**config.mk**
```make
export PLATFORM = ihp-sg13g2
export DESIGN_NAME = phimap_term_sequencer_flat
export DESIGN_NICKNAME = d
export VERILOG_FILES = /design/src/rtl/phimap_term_sequencer_if.sv /design/src/rtl/phimap_term_sequencer.sv /design/src/flat_wrapper.sv
export SDC_FILE = /design/constraint.sdc
export NUM_CORES = 1
export LEC_CHECK = 0
export BUFFER_PORTS_ARGS = -buffer_cell sg13g2_buf_2
export CAP_MARGIN = 20
export CORE_MARGIN = 18
export CORE_UTILIZATION = 45
export CTS_CLUSTER_SIZE = 6
export DETAILED_ROUTE_END_ITERATION = 8
export PLACE_DENSITY_LB_ADDON = 0.15
export SLEW_MARGIN = 20
export SYNTH_ARGS = -nofsm -noshare
export SYNTH_HDL_FRONTEND = slang
export SYNTH_SLANG_ARGS = --single-unit
```
**constraint.sdc**
```tcl
create_clock -name clk -period 1.5 [get_ports clk]
set_input_delay 0.075 -clock clk [delete_from_list [all_inputs] [get_ports clk]]
set_output_delay 0.075 -clock clk [all_outputs]
set_load 0.01 [all_outputs]
```
**src/rtl/phimap_term_sequencer_if.sv**
```systemverilog
// Handshake bundle for the phi-map term sequencer: sample input, phi-map datapath
// link and serialized term output.
interface phimap_term_sequencer_if #(
    parameter int Q_ORD     = 3,
    parameter int WIDTH     = 16,
    parameter int LOG_WIDTH = 17
);
    localparam int IDX_W = (Q_ORD > 1) ? $clog2(Q_ORD) : 1;

    logic signed [WIDTH-1:0]     in_x;
    logic                        in_valid;
    logic                        in_ready;
    logic signed [WIDTH-1:0]     map_x;
    logic [Q_ORD*LOG_WIDTH-1:0]  map_log_packed;
    logic [Q_ORD-1:0]            map_sign_packed;
    logic [Q_ORD-1:0]            map_valid_packed;
    logic [LOG_WIDTH-1:0]        out_log;
    logic                        out_sign;
    logic                        out_zero;
    logic                        out_last;
    logic [IDX_W-1:0]            out_idx;
    logic                        out_valid;
    logic                        out_ready;
    logic                        busy;

    modport master (
        output in_x, in_valid, map_log_packed, map_sign_packed, map_valid_packed, out_ready,
        input  in_ready, map_x, out_log, out_sign, out_zero, out_last, out_idx, out_valid, busy
    );

    modport slave (
        input  in_x, in_valid, map_log_packed, map_sign_packed, map_valid_packed, out_ready,
        output in_ready, map_x, out_log, out_sign, out_zero, out_last, out_idx, out_valid, busy
    );
endinterface

```
**src/rtl/phimap_term_sequencer.sv**
```systemverilog
// Latches one sample, captures its Q_ORD phi-map log terms in a single MAP cycle and
// serializes them over a valid/ready term stream. All outputs come straight from flops.
module phimap_term_sequencer #(
    parameter int Q_ORD     = 3,
    parameter int WIDTH     = 16,
    parameter int LOG_WIDTH = 17
) (
    input  logic                     clk,
    input  logic                     reset,
    phimap_term_sequencer_if.slave   bus
);
    localparam int IDX_W = (Q_ORD > 1) ? $clog2(Q_ORD) : 1;
    localparam logic [IDX_W-1:0] IDX_ZERO = IDX_W'(0);
    localparam logic [IDX_W-1:0] IDX_ONE  = IDX_W'(1);
    localparam logic [IDX_W-1:0] IDX_LAST = IDX_W'(Q_ORD - 1);

    typedef enum logic [1:0] {
        ST_IDLE = 2'd0,
        ST_MAP  = 2'd1,
        ST_EMIT = 2'd2
    } state_t;

    state_t                      state_r,   state_nxt_s;
    logic [IDX_W-1:0]            idx_r,     idx_nxt_s;
    logic signed [WIDTH-1:0]     x_r,       x_nxt_s;
    logic [Q_ORD*LOG_WIDTH-1:0]  log_r,     log_nxt_s;
    logic [Q_ORD-1:0]            sign_r,    sign_nxt_s;
    logic [Q_ORD-1:0]            tvalid_r,  tvalid_nxt_s;

    logic                        in_ready_r,  in_ready_nxt_s;
    logic                        busy_r,      busy_nxt_s;
    logic                        out_valid_r, out_valid_nxt_s;
    logic [LOG_WIDTH-1:0]        out_log_r,   out_log_nxt_s;
    logic                        out_sign_r,  out_sign_nxt_s;
    logic                        out_zero_r,  out_zero_nxt_s;
    logic                        out_last_r,  out_last_nxt_s;
    logic [IDX_W-1:0]            out_idx_r,   out_idx_nxt_s;

    // Next-state, sample latch and term capture; map_* is only looked at in ST_MAP.
    always_comb begin
        state_nxt_s  = state_r;
        idx_nxt_s    = idx_r;
        x_nxt_s      = x_r;
        log_nxt_s    = log_r;
        sign_nxt_s   = sign_r;
        tvalid_nxt_s = tvalid_r;
        case (state_r)
            ST_IDLE: begin
                if (bus.in_valid) begin
                    x_nxt_s     = bus.in_x;
                    state_nxt_s = ST_MAP;
                end else begin
                    state_nxt_s = ST_IDLE;
                end
            end
            ST_MAP: begin
                log_nxt_s    = bus.map_log_packed;
                sign_nxt_s   = bus.map_sign_packed;
                tvalid_nxt_s = bus.map_valid_packed;
                idx_nxt_s    = IDX_ZERO;
                state_nxt_s  = ST_EMIT;
            end
            ST_EMIT: begin
                if (bus.out_ready) begin
                    if (idx_r == IDX_LAST) begin
                        idx_nxt_s   = IDX_ZERO;
                        state_nxt_s = ST_IDLE;
                    end else begin
                        idx_nxt_s   = idx_r + IDX_ONE;
                    end
                end else begin
                    state_nxt_s = ST_EMIT;
                end
            end
            default: begin
                idx_nxt_s   = IDX_ZERO;
                state_nxt_s = ST_IDLE;
            end
        endcase
    end

    // Output values for the next cycle, decoded from the next state so they can be registered.
    always_comb begin
        in_ready_nxt_s  = (state_nxt_s == ST_IDLE);
        busy_nxt_s      = (state_nxt_s != ST_IDLE);
        out_valid_nxt_s = 1'b0;
        out_log_nxt_s   = {LOG_WIDTH{1'b0}};
        out_sign_nxt_s  = 1'b0;
        out_zero_nxt_s  = 1'b0;
        out_last_nxt_s  = 1'b0;
        out_idx_nxt_s   = IDX_ZERO;
        if (state_nxt_s == ST_EMIT) begin
            out_valid_nxt_s = 1'b1;
            out_last_nxt_s  = (idx_nxt_s == IDX_LAST);
            out_idx_nxt_s   = idx_nxt_s;
            for (int k = 0; k < Q_ORD; k++) begin
                if (idx_nxt_s == IDX_W'(k)) begin
                    out_log_nxt_s  = log_nxt_s[k*LOG_WIDTH +: LOG_WIDTH];
                    out_sign_nxt_s = sign_nxt_s[k];
                    out_zero_nxt_s = ~tvalid_nxt_s[k];
                end else begin
                    out_log_nxt_s  = out_log_nxt_s;
                end
            end
        end else begin
            out_valid_nxt_s = 1'b0;
        end
    end

    // State, term storage and output registers with synchronous reset.
    always_ff @(posedge clk) begin
        if (reset) begin
            state_r     <= ST_IDLE;
            idx_r       <= IDX_ZERO;
            x_r         <= {WIDTH{1'b0}};
            log_r       <= {(Q_ORD*LOG_WIDTH){1'b0}};
            sign_r      <= {Q_ORD{1'b0}};
            tvalid_r    <= {Q_ORD{1'b0}};
            in_ready_r  <= 1'b1;
            busy_r      <= 1'b0;
            out_valid_r <= 1'b0;
            out_log_r   <= {LOG_WIDTH{1'b0}};
            out_sign_r  <= 1'b0;
            out_zero_r  <= 1'b0;
            out_last_r  <= 1'b0;
            out_idx_r   <= IDX_ZERO;
        end else begin
            state_r     <= state_nxt_s;
            idx_r       <= idx_nxt_s;
            x_r         <= x_nxt_s;
            log_r       <= log_nxt_s;
            sign_r      <= sign_nxt_s;
            tvalid_r    <= tvalid_nxt_s;
            in_ready_r  <= in_ready_nxt_s;
            busy_r      <= busy_nxt_s;
            out_valid_r <= out_valid_nxt_s;
            out_log_r   <= out_log_nxt_s;
            out_sign_r  <= out_sign_nxt_s;
            out_zero_r  <= out_zero_nxt_s;
            out_last_r  <= out_last_nxt_s;
            out_idx_r   <= out_idx_nxt_s;
        end
    end

    assign bus.in_ready  = in_ready_r;
    assign bus.busy      = busy_r;
    assign bus.map_x     = x_r;
    assign bus.out_valid = out_valid_r;
    assign bus.out_log   = out_log_r;
    assign bus.out_sign  = out_sign_r;
    assign bus.out_zero  = out_zero_r;
    assign bus.out_last  = out_last_r;
    assign bus.out_idx   = out_idx_r;
endmodule

```
**src/flat_wrapper.sv**
```systemverilog
// flat-port wrapper written by rule: the top's interface ports become plain ports
module phimap_term_sequencer_flat 
#(
    parameter int Q_ORD     = 3,
    parameter int WIDTH     = 16,
    parameter int LOG_WIDTH = 17
)
  (clk, reset, bus_in_x, bus_in_valid, bus_map_log_packed, bus_map_sign_packed, bus_map_valid_packed, bus_out_ready, bus_in_ready, bus_map_x, bus_out_log, bus_out_sign, bus_out_zero, bus_out_last, bus_out_idx, bus_out_valid, bus_busy);
  phimap_term_sequencer_if #(.Q_ORD(Q_ORD), .WIDTH(WIDTH), .LOG_WIDTH(LOG_WIDTH)) bus_i ();
  input  logic clk;
  input  logic reset;
  input wire logic [$bits(bus_i.in_x)-1:0] bus_in_x;
  input wire logic [$bits(bus_i.in_valid)-1:0] bus_in_valid;
  input wire logic [$bits(bus_i.map_log_packed)-1:0] bus_map_log_packed;
  input wire logic [$bits(bus_i.map_sign_packed)-1:0] bus_map_sign_packed;
  input wire logic [$bits(bus_i.map_valid_packed)-1:0] bus_map_valid_packed;
  input wire logic [$bits(bus_i.out_ready)-1:0] bus_out_ready;
  output wire logic [$bits(bus_i.in_ready)-1:0] bus_in_ready;
  output wire logic [$bits(bus_i.map_x)-1:0] bus_map_x;
  output wire logic [$bits(bus_i.out_log)-1:0] bus_out_log;
  output wire logic [$bits(bus_i.out_sign)-1:0] bus_out_sign;
  output wire logic [$bits(bus_i.out_zero)-1:0] bus_out_zero;
  output wire logic [$bits(bus_i.out_last)-1:0] bus_out_last;
  output wire logic [$bits(bus_i.out_idx)-1:0] bus_out_idx;
  output wire logic [$bits(bus_i.out_valid)-1:0] bus_out_valid;
  output wire logic [$bits(bus_i.busy)-1:0] bus_busy;
  assign bus_i.in_x = bus_in_x;
  assign bus_i.in_valid = bus_in_valid;
  assign bus_i.map_log_packed = bus_map_log_packed;
  assign bus_i.map_sign_packed = bus_map_sign_packed;
  assign bus_i.map_valid_packed = bus_map_valid_packed;
  assign bus_i.out_ready = bus_out_ready;
  assign bus_in_ready = bus_i.in_ready;
  assign bus_map_x = bus_i.map_x;
  assign bus_out_log = bus_i.out_log;
  assign bus_out_sign = bus_i.out_sign;
  assign bus_out_zero = bus_i.out_zero;
  assign bus_out_last = bus_i.out_last;
  assign bus_out_idx = bus_i.out_idx;
  assign bus_out_valid = bus_i.out_valid;
  assign bus_busy = bus_i.busy;
  phimap_term_sequencer #(.Q_ORD(Q_ORD), .WIDTH(WIDTH), .LOG_WIDTH(LOG_WIDTH)) u_core (.clk(clk), .reset(reset), .bus(bus_i));
endmodule
```
After elaboration in Yosys (flattened, before gate mapping)

Cells that the tools add are included.

Add/sub/neg operators: 1
$mul: 0
Divide/modulo/power cells: 0
Magnitude comparators: 0
Equality and inequality tests: 6
Shift-type cells: 0
Mux-type cells: 20
Bitwise gates (word level): 4
Reduce and logical (&&, ||, !) cells: 6

Operators with widths:

| kind                                                 | count |
|---|---|
| two-way mux 17 bit                                   | 3 |
| two-way mux 51 bit                                   | 1 |
| equality test 2 bit (second input constant)          | 4 |
| two-way mux 1 bit                                    | 8 |
| two-way mux 2 bit                                    | 4 |
| zero test 2 bit                                      | 3 |
| two-way mux 3 bit                                    | 2 |
| case mux 2 bit (3 select lines)                      | 1 |
| equality test 2 x 1 -> 1 bit (second input constant) | 2 |
| NOT 1 bit                                            | 4 |
| case mux 2 bit (2 select lines)                      | 1 |
| adder 2 x 1 -> 2 bit (second input constant)         | 1 |
| AND reduction 2 bit                                  | 1 |
| nonzero test 2 bit                                   | 1 |
| OR reduction 2 bit                                   | 1 |

Flip-flop bits (word level): 102
Latch bits: 0
Bits in writable memories: 0
ROM bits: 0
Output and inout bits: 41
Word-level logic and storage cells: 51
Memories kept: 0

Depth between registers and ports, before layout

Gate-level depths: netlist of run 1.

Depth after elaboration: 8
Gate-level depth with buffers: 7
Gate-level depth less buffers: 4

Least setup slack after synthesis of run 1

Ideal clock, no wire load.

Kind: register -> register
Start point: reg u_core.bus.out_valid (netlist name)
End point: reg u_core.out_log_r[16] (netlist: u_core.bus.out_log[16])
Library setup time: 122 ps
Data arrival time: 864 ps
Path slack: 515 ps
Cell stages (with the launch flop): 7
Buffers on the path: 2
Path through: dfrbpq_1 > nand2b_1 > buf_8 > buf_8 > nand2_1 > a221oi_1 > nand3b_1

RTL lines:

| what                 | line                         | RTL |
|---|---|---|
| to (signal assigned) | phimap_term_sequencer.sv:122 | `out_log_r <= {LOG_WIDTH{1'b0}};` |
| to (signal assigned) | phimap_term_sequencer.sv:137 | `out_log_r <= out_log_nxt_s;` |
| to (decl)            | phimap_term_sequencer.sv:33  | `logic [LOG_WIDTH-1:0] out_log_r, out_log_nxt_s;` |

Worst setup path after layout of run 1

Start point: reg u_core.state_r[0]
End point: reg u_core.x_r[7] (netlist: u_core.bus.map_x[7])

Word-level cells in the longest chain between the ends: 2

Ends and longest elaborated chain:

| what                                 | line                         | RTL |
|---|---|---|
| from (decl)                          | phimap_term_sequencer.sv:23  | `state_t state_r, state_nxt_s;` |
| from (signal assigned)               | phimap_term_sequencer.sv:128 | `state_r <= state_nxt_s;` |
| zero test 2 bit                      | phimap_term_sequencer.sv:47  | `case (state_r)` |
| AND reduction 2 bit (no source line) | -                            |  |
| to (signal assigned)                 | phimap_term_sequencer.sv:115 | `x_r <= {WIDTH{1'b0}};` |
| to (signal assigned)                 | phimap_term_sequencer.sv:130 | `x_r <= x_nxt_s;` |
| to (decl)                            | phimap_term_sequencer.sv:25  | `logic signed [WIDTH-1:0] x_r, x_nxt_s;` |

No other way between the ends.
A chain may end at the register's enable or synchronous reset.

==> results_dict.tcl, run 1 <==
set metrics [dict create \
    period_minus_slack_ns 1.278 \
    firstDrtPassIters 4 \
    clkTransAtPathRegs_ns 0.04 \
    grt_pass1_vias 4510 \
    core_region_area_um2 18750 \
    yosys_warnings 1 \
    crit_required_ns 1.71 \
    vias_per_cell 5.130 \
    final_max_slew_viol_count 0 \
    n_fill_cell 966 \
    globalRouteOverflowTotal 0 \
    synth_common_cells "nand2_1 (133), dfrbpq_1 (101), a21oi_1 (77)" \
    crit_start "u_core.state_r[0]$_SDFF_PP0_" \
    route.metal3.wl_um 8104 \
    clock_path_buffers 2 \
    grt_pass1_wl_um 28870 \
    slowest_delay_ns 0.40 \
    slowest_stage "dlygate4sd3_1" \
    fin_skew_ns 0.006084 \
    r2r_end "u_core.bus.map_x[7]$_SDFFE_PP0P_" \
    worstPathArrival_ns 1.49 \
    rrSetupSlack_ns 0.22 \
    worstMarginPinSlew_ns 0.4545 \
    power_density_nw_per_um2 496.5 \
    htree_levels 4 \
    syn_area_um2 8624 \
    finalCritPeriodShare_pct 85.17 \
    initial_core_util_pct 46.00 \
    drt_iter0_markers 186 \
    multi_input_area_um2 3074 \
    max_cap_violations 0 \
    setup_slack_ns 0.2224 \
    drcViolationCount 0 \
    cts_tree "done" \
    yosysTopAreaCell "dfrbpq_1" \
    diodes 0 \
    ctsResizeCount 0 \
    ios 118 \
    status "finished, violations left" \
    seq_area_frac_synth_pct 57.38 \
    cts_made_buffers 17 \
    worstSetupEndpoint "u_core.bus.map_x[7]$_SDFFE_PP0P_" \
    fin_setup_tns_ns 0 \
    yosysMostFrequentCell "nand2_1" \
    wirelength_um 17960 \
    antenna_left 0 \
    fmax_mhz 782.7 \
    syn-instance-count 489 \
    hold_viol_final 0 \
    r2r-start "u_core.state_r[0]$_SDFF_PP0_" \
    post-cts-setup-buffers 0 \
    final_nets 883 \
    insertion_delay_ns 0.34 \
    synth_ff_type "dfrbpq_1" \
    gp_congestion 0.5577 \
    yosys.area.top_type_share_pct 57.38 \
    wire_per_inst_um 22.04 \
    drv_fanout 1 \
    vdd_drop_max_v 0.02805 \
    dp_hpwl_um 13540 \
    metal2_length_um 9398 \
    synth_cell_type_count 29 \
    seqCellArea_um2 4948 \
    post-place-ws_ns 0.2901 \
    timing.hold.ws_ns 0.02121 \
    p_leak_nw 503.4 \
    reg2reg_depth 6 \
    hp-class "primary input to register" \
    syn2layout_area_growth_pct 37.28 \
    grt_max_degree 17 \
    rsz0062_at_grt "no" \
    startpoint_type "register" \
    path_cells "buf_1 -> nor2_2 -> and2_1 -> nand2_1 -> dlygate4sd3_1 -> a21oi_1" \
    antenna_found_initial 0 \
    clock-sinks 101 \
    cts_root_buf "buf_4" \
    grt_usage_pct 8.267 \
    slew_headroom_pct 81.87 \
    avgSynthCellArea_um2 17.64 \
    taps 0 \
    cts_hold_buf 64 \
    synth_area_leaders "dfrbpq_1 (57%), nand2_1 (11%), a21oi_1 (8.1%)" \
    die-area_um2 30430 \
    setup-violations-final 0 \
    drive_gt1_share_pct 18.04 \
    rows 36 \
    cp_max_fo 6 \
    dp_cells 721 \
    dieHeight_um 174.4 \
    route.metal4.wl_um 436 \
    dieWidth_um 174.4 \
    violations "max-fanout violations" \
    synth-seq-cells 101 \
    vias 4181 \
    layout.cells.non_filler 815 \
    path_class "register to register" \
    endpoint_kind "register" \
    numPortBuffers 117 \
]
## placed cells by master, fill, tap and decap left out, types with 4 or more instances in the layout
master         instances
buf_2                118
o21ai_1               12
a221oi_1               8
buf_8                 17
nor2b_1               25
a22oi_1               11
nor2_1                 6
mux2_1                12
dfrbpq_1             101
mux2_2                 4
nand4_1                8
inv_1                 25
a21oi_1               77
dlygate4sd3_1         66
buf_1                 53
nand2_1              133
nor3_1                12
nand3b_1               9
tiehi                101
## final cells by class
class	instances	area share, %
flip-flops and latches	101	41.79
clock inverters	11	0.5057
multi-input cells	333	25.96
clock buffers	17	3.310
tie cells	101	6.192
repair buffers	238	21.59
inverters	14	0.6437
## kinds of logic after synthesis
logic type / after synthesis / share of synthesized area, %
AO/OA/AOI/OAI: 108 / 12.09
XOR/XNOR: 2 / 0.3366
buffers and inverters: 54 / 6.901
flip-flops: 101 / 57.38
multiplexers: 16 / 3.451
other: 1 / 0.08416
AND/OR/NAND/NOR: 207 / 19.76
## stage by stage
| step | power [W] | area [um^2] | util, % |
|---|---|---|---|
| final | 0.005878 | 11840 | 63.15 |
| after global routing | 0.006100 | 11840 | 63.15 |
| after CTS | 0.005918 | 11810 | 62.98 |
| after detailed placement | 0.004313 | 10310 | 54.99 |
| after global placement | 0.004302 | 10310 | 54.99 |
| after floorplan | 0.004157 | 9350 | - |
## metal layers
metal / up-vias / GRT usage, % / part of all wire (%)
Metal2: 1835 / 20.62 / 52
Metal5: - / 0 / 0.11
Metal4: 6 / 0.07416 / 2.4
Metal1: 2256 / - / -
Metal3: 84 / 13.24 / 45
## state kept, by name, summed over array words and instances (netlist names)
| register | flops |
|---|---|
| u_core.log_r | 51 |
| u_core.bus.out_log | 17 |
| u_core.bus.map_x | 16 |
| u_core.sign_r | 3 |
| u_core.tvalid_r | 3 |
| u_core.bus.out_idx | 2 |
| u_core.idx_r | 2 |
| u_core.bus.busy | 1 |
| u_core.bus.in_ready | 1 |
| u_core.bus.out_last | 1 |
| u_core.bus.out_sign | 1 |
| u_core.bus.out_valid | 1 |
| u_core.bus.out_zero | 1 |
| u_core.state_r | 1 |
## power by group
part           switching [W]  internal (W)  total, W
clock               0.000661      0.000828   0.00149
combinational       0.000276      0.000284  0.000561
sequential         0.0000373       0.00379   0.00383
## how the worst min path moves through the flow
| stage | start | endpoint | depth (start not counted) |
|---|---|---|---|
| floorplan | bus_in_x[0] | u_core.bus.map_x[0]$_SDFFE_PP0P_ | 2 |
| finish | bus_map_log_packed[13] | u_core.log_r[13]$_SDFF_PP0_ | 3 |
| detailed placement | bus_map_log_packed[46] | u_core.log_r[46]$_SDFF_PP0_ | 3 |
| CTS | bus_map_log_packed[0] | u_core.log_r[0]$_SDFF_PP0_ | 3 |
| global placement | bus_in_x[5] | u_core.bus.map_x[5]$_SDFFE_PP0P_ | 3 |
| global route | bus_map_log_packed[13] | u_core.log_r[13]$_SDFF_PP0_ | 3 |
## worst max-delay path: cells and delay by family, from the launching register on
kind	cells	cell delay (ns)
AO/OA/AOI/OAI	1	0.07
AND/OR/NAND/NOR	3	0.34
buffers and inverters	2	0.54
flip-flops	1	0.22
Power figures use the tool's default switching activity.
==> inputs of run 2 (changes only) <==
Settings changed: ABC_AREA set to 1, HOLD_SLACK_MARGIN set to 0.1.
==> run 2 against run 1 <==
Effect of this change:
- the flow still finishes with violations (max-fanout violations)
- synthesized cell count down 2.0%
- largest power group unchanged
- highest routed layer is now Metal4
- non-clock buffer count up 5
- critical path type unchanged
- clock skew down 0.0026 ns
- first-iteration DRC count down 29%
==> results_dict.tcl, run 2 <==
set metrics [dict create \
    swShare_pct 16.48 \
    gp_congestion 0.5122 \
    holdPathEnd "u_core.bus.out_idx[1]$_SDFF_PP0_" \
    ios 118 \
    post-place-ws_ns 0.1724 \
    synth-seq-cells 101 \
    power.clock.fraction_pct 24.7 \
    yosys_warnings 1 \
    fin_setup_tns_ns 0 \
    drt_iter0_markers 132 \
    route.metal4.wl_um 189 \
    wirelength_um 16620 \
    crit_start "u_core.state_r[0]$_SDFF_PP0_" \
    final_max_slew_viol_count 0 \
    grt_pass1_vias 4124 \
    p_int_w 0.005012 \
    drcViolationCount 0 \
    min_path_cells 6 \
    final_nets 886 \
    setup-violations-final 0 \
    syn-instance-count 479 \
    core_region_area_um2 18620 \
    cts_made_buffers 17 \
    startpoint_type "register" \
    drv_fanout 1 \
    worstMarginPinSlew_ns 0.3279 \
    dieWidth_um 173.5 \
    yosys.area.top_type_share_pct 58.14 \
    initial_core_util_pct 45.71 \
    r2r_end "u_core.tvalid_r[1]$_SDFF_PP0_" \
    die-area_um2 30110 \
    seq_area_frac_synth_pct 58.14 \
    route.metal3.wl_um 6976 \
    design_area_um2 12120 \
    diodes 0 \
    power_frac_seq_pct 64.1 \
    placed_area_um2 10430 \
    synth_common_cells "dfrbpq_1 (101), nand2_1 (71), and2_1 (54)" \
    antenna_left 0 \
    htree_levels 4 \
    violations "max-fanout violations" \
    rows 36 \
    syn_area_um2 8510 \
    cp_max_fo 7 \
    dieHeight_um 173.5 \
    hp-start "bus_out_ready" \
    layout_commonest_cell "buf_2" \
    firstDrtPassIters 4 \
    taps 0 \
    finalCritPeriodShare_pct 90.00 \
    slew_headroom_pct 86.92 \
    p_total_w 0.006001 \
    n_fill_cell 938 \
    period_minus_slack_ns 1.350 \
    synth_cell_type_count 23 \
    final_cell_mix "buf_2 (122), dfrbpq_1 (101), tiehi (101), dlygate4sd3_1 (76), nand2_1 (71)" \
    wire_per_inst_um 20.31 \
    clkTransAtPathRegs_ns 0.04 \
    timing.hold.ws_ns 0.1733 \
    fmax_mhz 740.8 \
    dr.max_layer_used "Metal4" \
    grt_max_degree 17 \
    p_leak_nw 487.5 \
    insertion_delay_ns 0.34 \
    status "finished, violations left" \
    vdd_drop_max_v 0.007385 \
    power_density_nw_per_um2 495.0 \
    dp_hpwl_um 12770 \
    path_class "register to register" \
    cts_tree "done" \
    regMostFlops "u_core.log_r" \
    vias 3868 \
    hp-class "primary input to register" \
    max_cap_violations 0 \
    p_switching_w 0.0009886 \
    synth_area_leaders "dfrbpq_1 (58%), mux2_1 (8.1%), nand2_1 (6.1%)" \
    grt_usage_pct 7.691 \
    grt_pass1_wl_um 26520 \
    antenna_found_initial 0 \
    fin_skew_ns 0.003513 \
    clock-sinks 101 \
    yosysMostFrequentCell "dfrbpq_1" \
    reg2reg_depth 6 \
    rrSetupSlack_ns 0.15 \
    r2r-start "u_core.state_r[0]$_SDFF_PP0_" \
    hold_viol_final 0 \
    setup_slack_ns 0.1501 \
    synth_ff_type "dfrbpq_1" \
    avgSynthCellArea_um2 17.77 \
    worstPathArrival_ns 1.58 \
    globalRouteOverflowTotal 0 \
    numPortBuffers 117 \
    clock_path_buffers 2 \
    metal2_length_um 9451 \
    largest_reg_flops 51 \
    combPwrFrac_pct 11.3 \
    cts_root_buf "buf_4" \
    drive_gt1_share_pct 18.58 \
    crit_required_ns 1.73 \
    vias_per_cell 4.729 \
    rsz0062_at_grt "no" \
    endpoint_kind "register" \
    syn2layout_area_growth_pct 42.47 \
    yosysTopAreaCell "dfrbpq_1" \
]
==> run 2: cell types whose count changed in the layout (fill, tap and decap cells not counted), sizes merged, moves of 11 or more <==
cell	change
a22oi	-11
inv	+24
mux2	+22
o21ai	+23
a21oi	-61
nor3	-11
nand2	-61
nand3	+46
and2	+51
==> run 2: logic make-up after synthesis <==
| kind of cell | share of synthesized area [%] |
|---|---|
| muxes | 8.102 |
| DFF | 58.14 |
| xor gates and xnor gates | 0.3412 |
| and+or+nand+nor | 21.43 |
| buffers and inverters | 6.461 |
| other | 0.08529 |
| AOI/OAI and AO/OA | 5.437 |
==> run 2: worst max-delay path by stage <==
stage                                                   end  slack (ns)  cells after the start
after global routing      u_core.bus.out_log[13]$_SDFF_PP0_       0.001                      9
after floorplan           u_core.bus.out_log[16]$_SDFF_PP0_        0.49                     10
after global placement    u_core.bus.out_log[13]$_SDFF_PP0_        0.24                      9
after CTS                     u_core.tvalid_r[1]$_SDFF_PP0_        0.06                      8
after detailed placement  u_core.bus.out_log[11]$_SDFF_PP0_        0.17                      9
final                         u_core.tvalid_r[1]$_SDFF_PP0_        0.15                      6
==> run 2: worst max-delay path: stages, from the launching register on <==
cell and delay, ns:
dfrbpq_1 0.22, nand2_2 0.14, buf_2 0.16, buf_1 0.14, o21ai_1 0.14, nor2_1 0.05, dlygate4sd3_1 0.37
==> run 2: power groups by stage <==
| stage | combinational [W] | clock [W] | sequential, W |
|---|---|---|---|
| 3_5_place_dp | 0.000550 | 0 | 0.00389 |
| 2_1_floorplan | 0.000338 | 0 | 0.00389 |
| 4_1_cts | 0.000675 | 0.00153 | 0.00384 |
| 5_1_grt | 0.000748 | 0.00164 | 0.00385 |
| 6_report | 0.000677 | 0.00148 | 0.00384 |
| 3_3_place_gp | 0.000544 | 0 | 0.00388 |
==> run 2: stage by stage <==
stage,std cells,util (%)
after floorplan,579,-
after global placement,714,56.02
after detailed placement,714,56.02
after CTS,818,65.12
after global routing,818,65.13
final,818,65.13
==> run 2: timing repair <==
action                                 4_1_cts  5_1_grt
endpoints found under the hold margin       92        0
gates resized for setup                      0        1
setup buffers                                0        0
setup endpoints to repair                    0        1
hold buffers                                76        0
==> run 2: layout make-up <==
class / instances / area (um^2) / area share [%]
tie cells: 101 / 733.0 / 6.046
clock buffers: 17 / 391.9 / 3.233
multi-input cells: 307 / 3005 / 24.78
clock inverters: 11 / 59.88 / 0.4939
repair buffers: 243 / 2772 / 22.87
inverters: 38 / 214.1 / 1.766
flip-flops and latches: 101 / 4948 / 40.81
==> run 2: per-layer routing <==
layer   vias up  GRT usage (%)
Metal1     2183              -
Metal2     1654          20.42
Metal3       31          11.43
Metal4        0              0
Metal5        -              0
==> inputs of run 3 (changes only) <==
Settings changed: CELL_PAD_IN_SITES_DETAIL_PLACEMENT set to 0, CELL_PAD_IN_SITES_GLOBAL_PLACEMENT set to 1, CORE_UTILIZATION 45 to 46.
==> run 3 against run 2 <==
Effect of this change:
- the run still ends with max-fanout violations unresolved
- first-iteration DRC count is 12% higher
- cell area is 0.42% lower
- non-clock buffer count is 2 lower
- critical path depth is 5 higher
- combinational power hardly changed
- sequential power hardly changed
- worst setup slack better by 0.095 ns
- global-route usage is 0.34 points higher
- highest routed layer unchanged
==> results_dict.tcl, run 3 (synthesis gave the netlist of run 2 again) <==
set metrics [dict create \
    power.clock.fraction_pct 24.6 \
    startpoint_type "register" \
    ios 118 \
    vdd_drop_max_v 0.007345 \
    clkTransAtPathRegs_ns 0.04 \
    worstMarginPinSlew_ns 0.2677 \
    hold_viol_final 0 \
    final_max_slew_viol_count 0 \
    initial_core_util_pct 47.52 \
    drive_gt1_share_pct 18.38 \
    p_switching_w 0.0009929 \
    cp_max_fo 7 \
    core_region_area_um2 17910 \
    clock_path_buffers 2 \
    finalCritPeriodShare_pct 83.65 \
    largest_reg_flops 51 \
    grt_usage_pct 8.028 \
    layout_commonest_cell "buf_2" \
    htree_levels 4 \
    wire_per_inst_um 20.84 \
    clock-sinks 101 \
    setup-violations-final 0 \
    violations "max-fanout violations" \
    final_nets 884 \
    cts_made_buffers 17 \
    firstDrtPassIters 4 \
    dieWidth_um 172.0 \
    taps 0 \
    fmax_mhz 796.9 \
    drt_iter0_markers 148 \
    diodes 0 \
    regMostFlops "u_core.log_r" \
    slew_headroom_pct 89.32 \
    max_cap_violations 0 \
    numPortBuffers 117 \
    p_leak_nw 448.6 \
    p_int_w 0.005003 \
    rsz0062_at_grt "no" \
    globalRouteOverflowTotal 0 \
    ctsResizeCount 0 \
    post-cts-setup-buffers 0 \
    p_total_w 0.005996 \
    drcViolationCount 0 \
    final_cell_mix "buf_2 (121), dfrbpq_1 (101), tiehi (101), dlygate4sd3_1 (75), nand2_1 (71)" \
    die-area_um2 29590 \
    antenna_found_initial 0 \
    power_density_nw_per_um2 496.6 \
    period_minus_slack_ns 1.255 \
    cts_root_buf "buf_4" \
    syn2layout_area_growth_pct 41.88 \
    worstPathArrival_ns 1.46 \
    status "finished, violations left" \
    fin_skew_ns 0.007791 \
    endpoint_kind "register" \
    power_frac_seq_pct 64.1 \
    cts_tree "done" \
    setup_slack_ns 0.2452 \
    grt_pass1_wl_um 27000 \
    dieHeight_um 172.0 \
    swShare_pct 16.56 \
    hp-class "primary input to register" \
    vias 3885 \
    drv_fanout 1 \
    antenna_left 0 \
    vias_per_cell 4.761 \
    combPwrFrac_pct 11.2 \
    grt_max_degree 17 \
    insertion_delay_ns 0.34 \
    grt_pass1_vias 4141 \
    dp_hpwl_um 12840 \
    fin_setup_tns_ns 0 \
    post-place-ws_ns 0.2593 \
    path_class "register to register" \
    wirelength_um 17010 \
    crit_required_ns 1.71 \
    rows 35 \
    gp_congestion 0.5456 \
]
==> run 3: layer usage <==
metal | wire (um) | vias up | share of wire, % | GRT usage [%]
Metal5 | 0 | - | 0 | 0
Metal3 | 6805 | 39 | 40 | 11.79
Metal2 | 10050 | 1675 | 59 | 21.39
Metal1 | - | 2171 | - | -
Metal4 | 148 | 0 | 0.87 | 0
==> run 3: cell type report <==
cell class | instances | area [um^2]
fillers | 880 | 5835
flip-flops and latches | 101 | 4948
multi-input cells | 307 | 3005
repair buffers | 241 | 2722
tie cells | 101 | 733.0
clock buffers | 17 | 391.9
inverters | 38 | 214.1
clock inverters | 11 | 59.88
==> run 3: final timing paths <==
check,startpoint,endpoint,slack (ns),depth (start not counted)
setup reg to reg,u_core.idx_r[0]$_SDFF_PP0_,u_core.bus.out_log[13]$_SDFF_PP0_,0.25,11
setup / recovery,u_core.idx_r[0]$_SDFF_PP0_,u_core.bus.out_log[13]$_SDFF_PP0_,0.25,11
hold reg to reg,u_core.bus.map_x[8]$_SDFFE_PP0P_,u_core.bus.map_x[8]$_SDFFE_PP0P_,0.29,2
hold / removal,bus_out_ready,u_core.bus.out_idx[1]$_SDFF_PP0_,0.20,6
==> run 3: worst max-delay path, cell delays in order (launching register included) <==
cell and delay [ns]:
dfrbpq_1 0.20, inv_2 0.04, nand3_1 0.10, nand2_1 0.07, nor2b_1 0.04, nor2b_1 0.19, buf_4 0.19, buf_8 0.09
nand3_1 0.06, nand2_1 0.04, nor2b_1 0.03, nor2b_1 0.07
==> run 3: what timing repair did <==
item / 4_1_cts / 5_1_grt
hold endpoints to repair: 90 / 0
endpoints found under the setup margin: 0 / 0
hold buffers: 75 / 0
==> run 3: power by group through the flow <==
stage	clock network [W]	logic, W	registers [W]
3_3_place_gp	0	0.000543	0.00388
2_1_floorplan	0	0.000338	0.00389
3_5_place_dp	0	0.000552	0.00388
4_1_cts	0.00152	0.000674	0.00384
5_1_grt	0.00161	0.000749	0.00385
6_report	0.00148	0.000675	0.00384
==> run 3: per-stage QoR <==
step	instance area [um^2]	utilization, %	instances	hold WS [ns]
CTS	12070	67.42	816	0.1848
detailed placement	10400	58.05	713	0.2537
global placement	10400	58.05	713	0.2528
floorplan	9235	-	579	0.2155
global route	12070	67.42	816	0.1962
finish	12070	67.42	816	0.1993
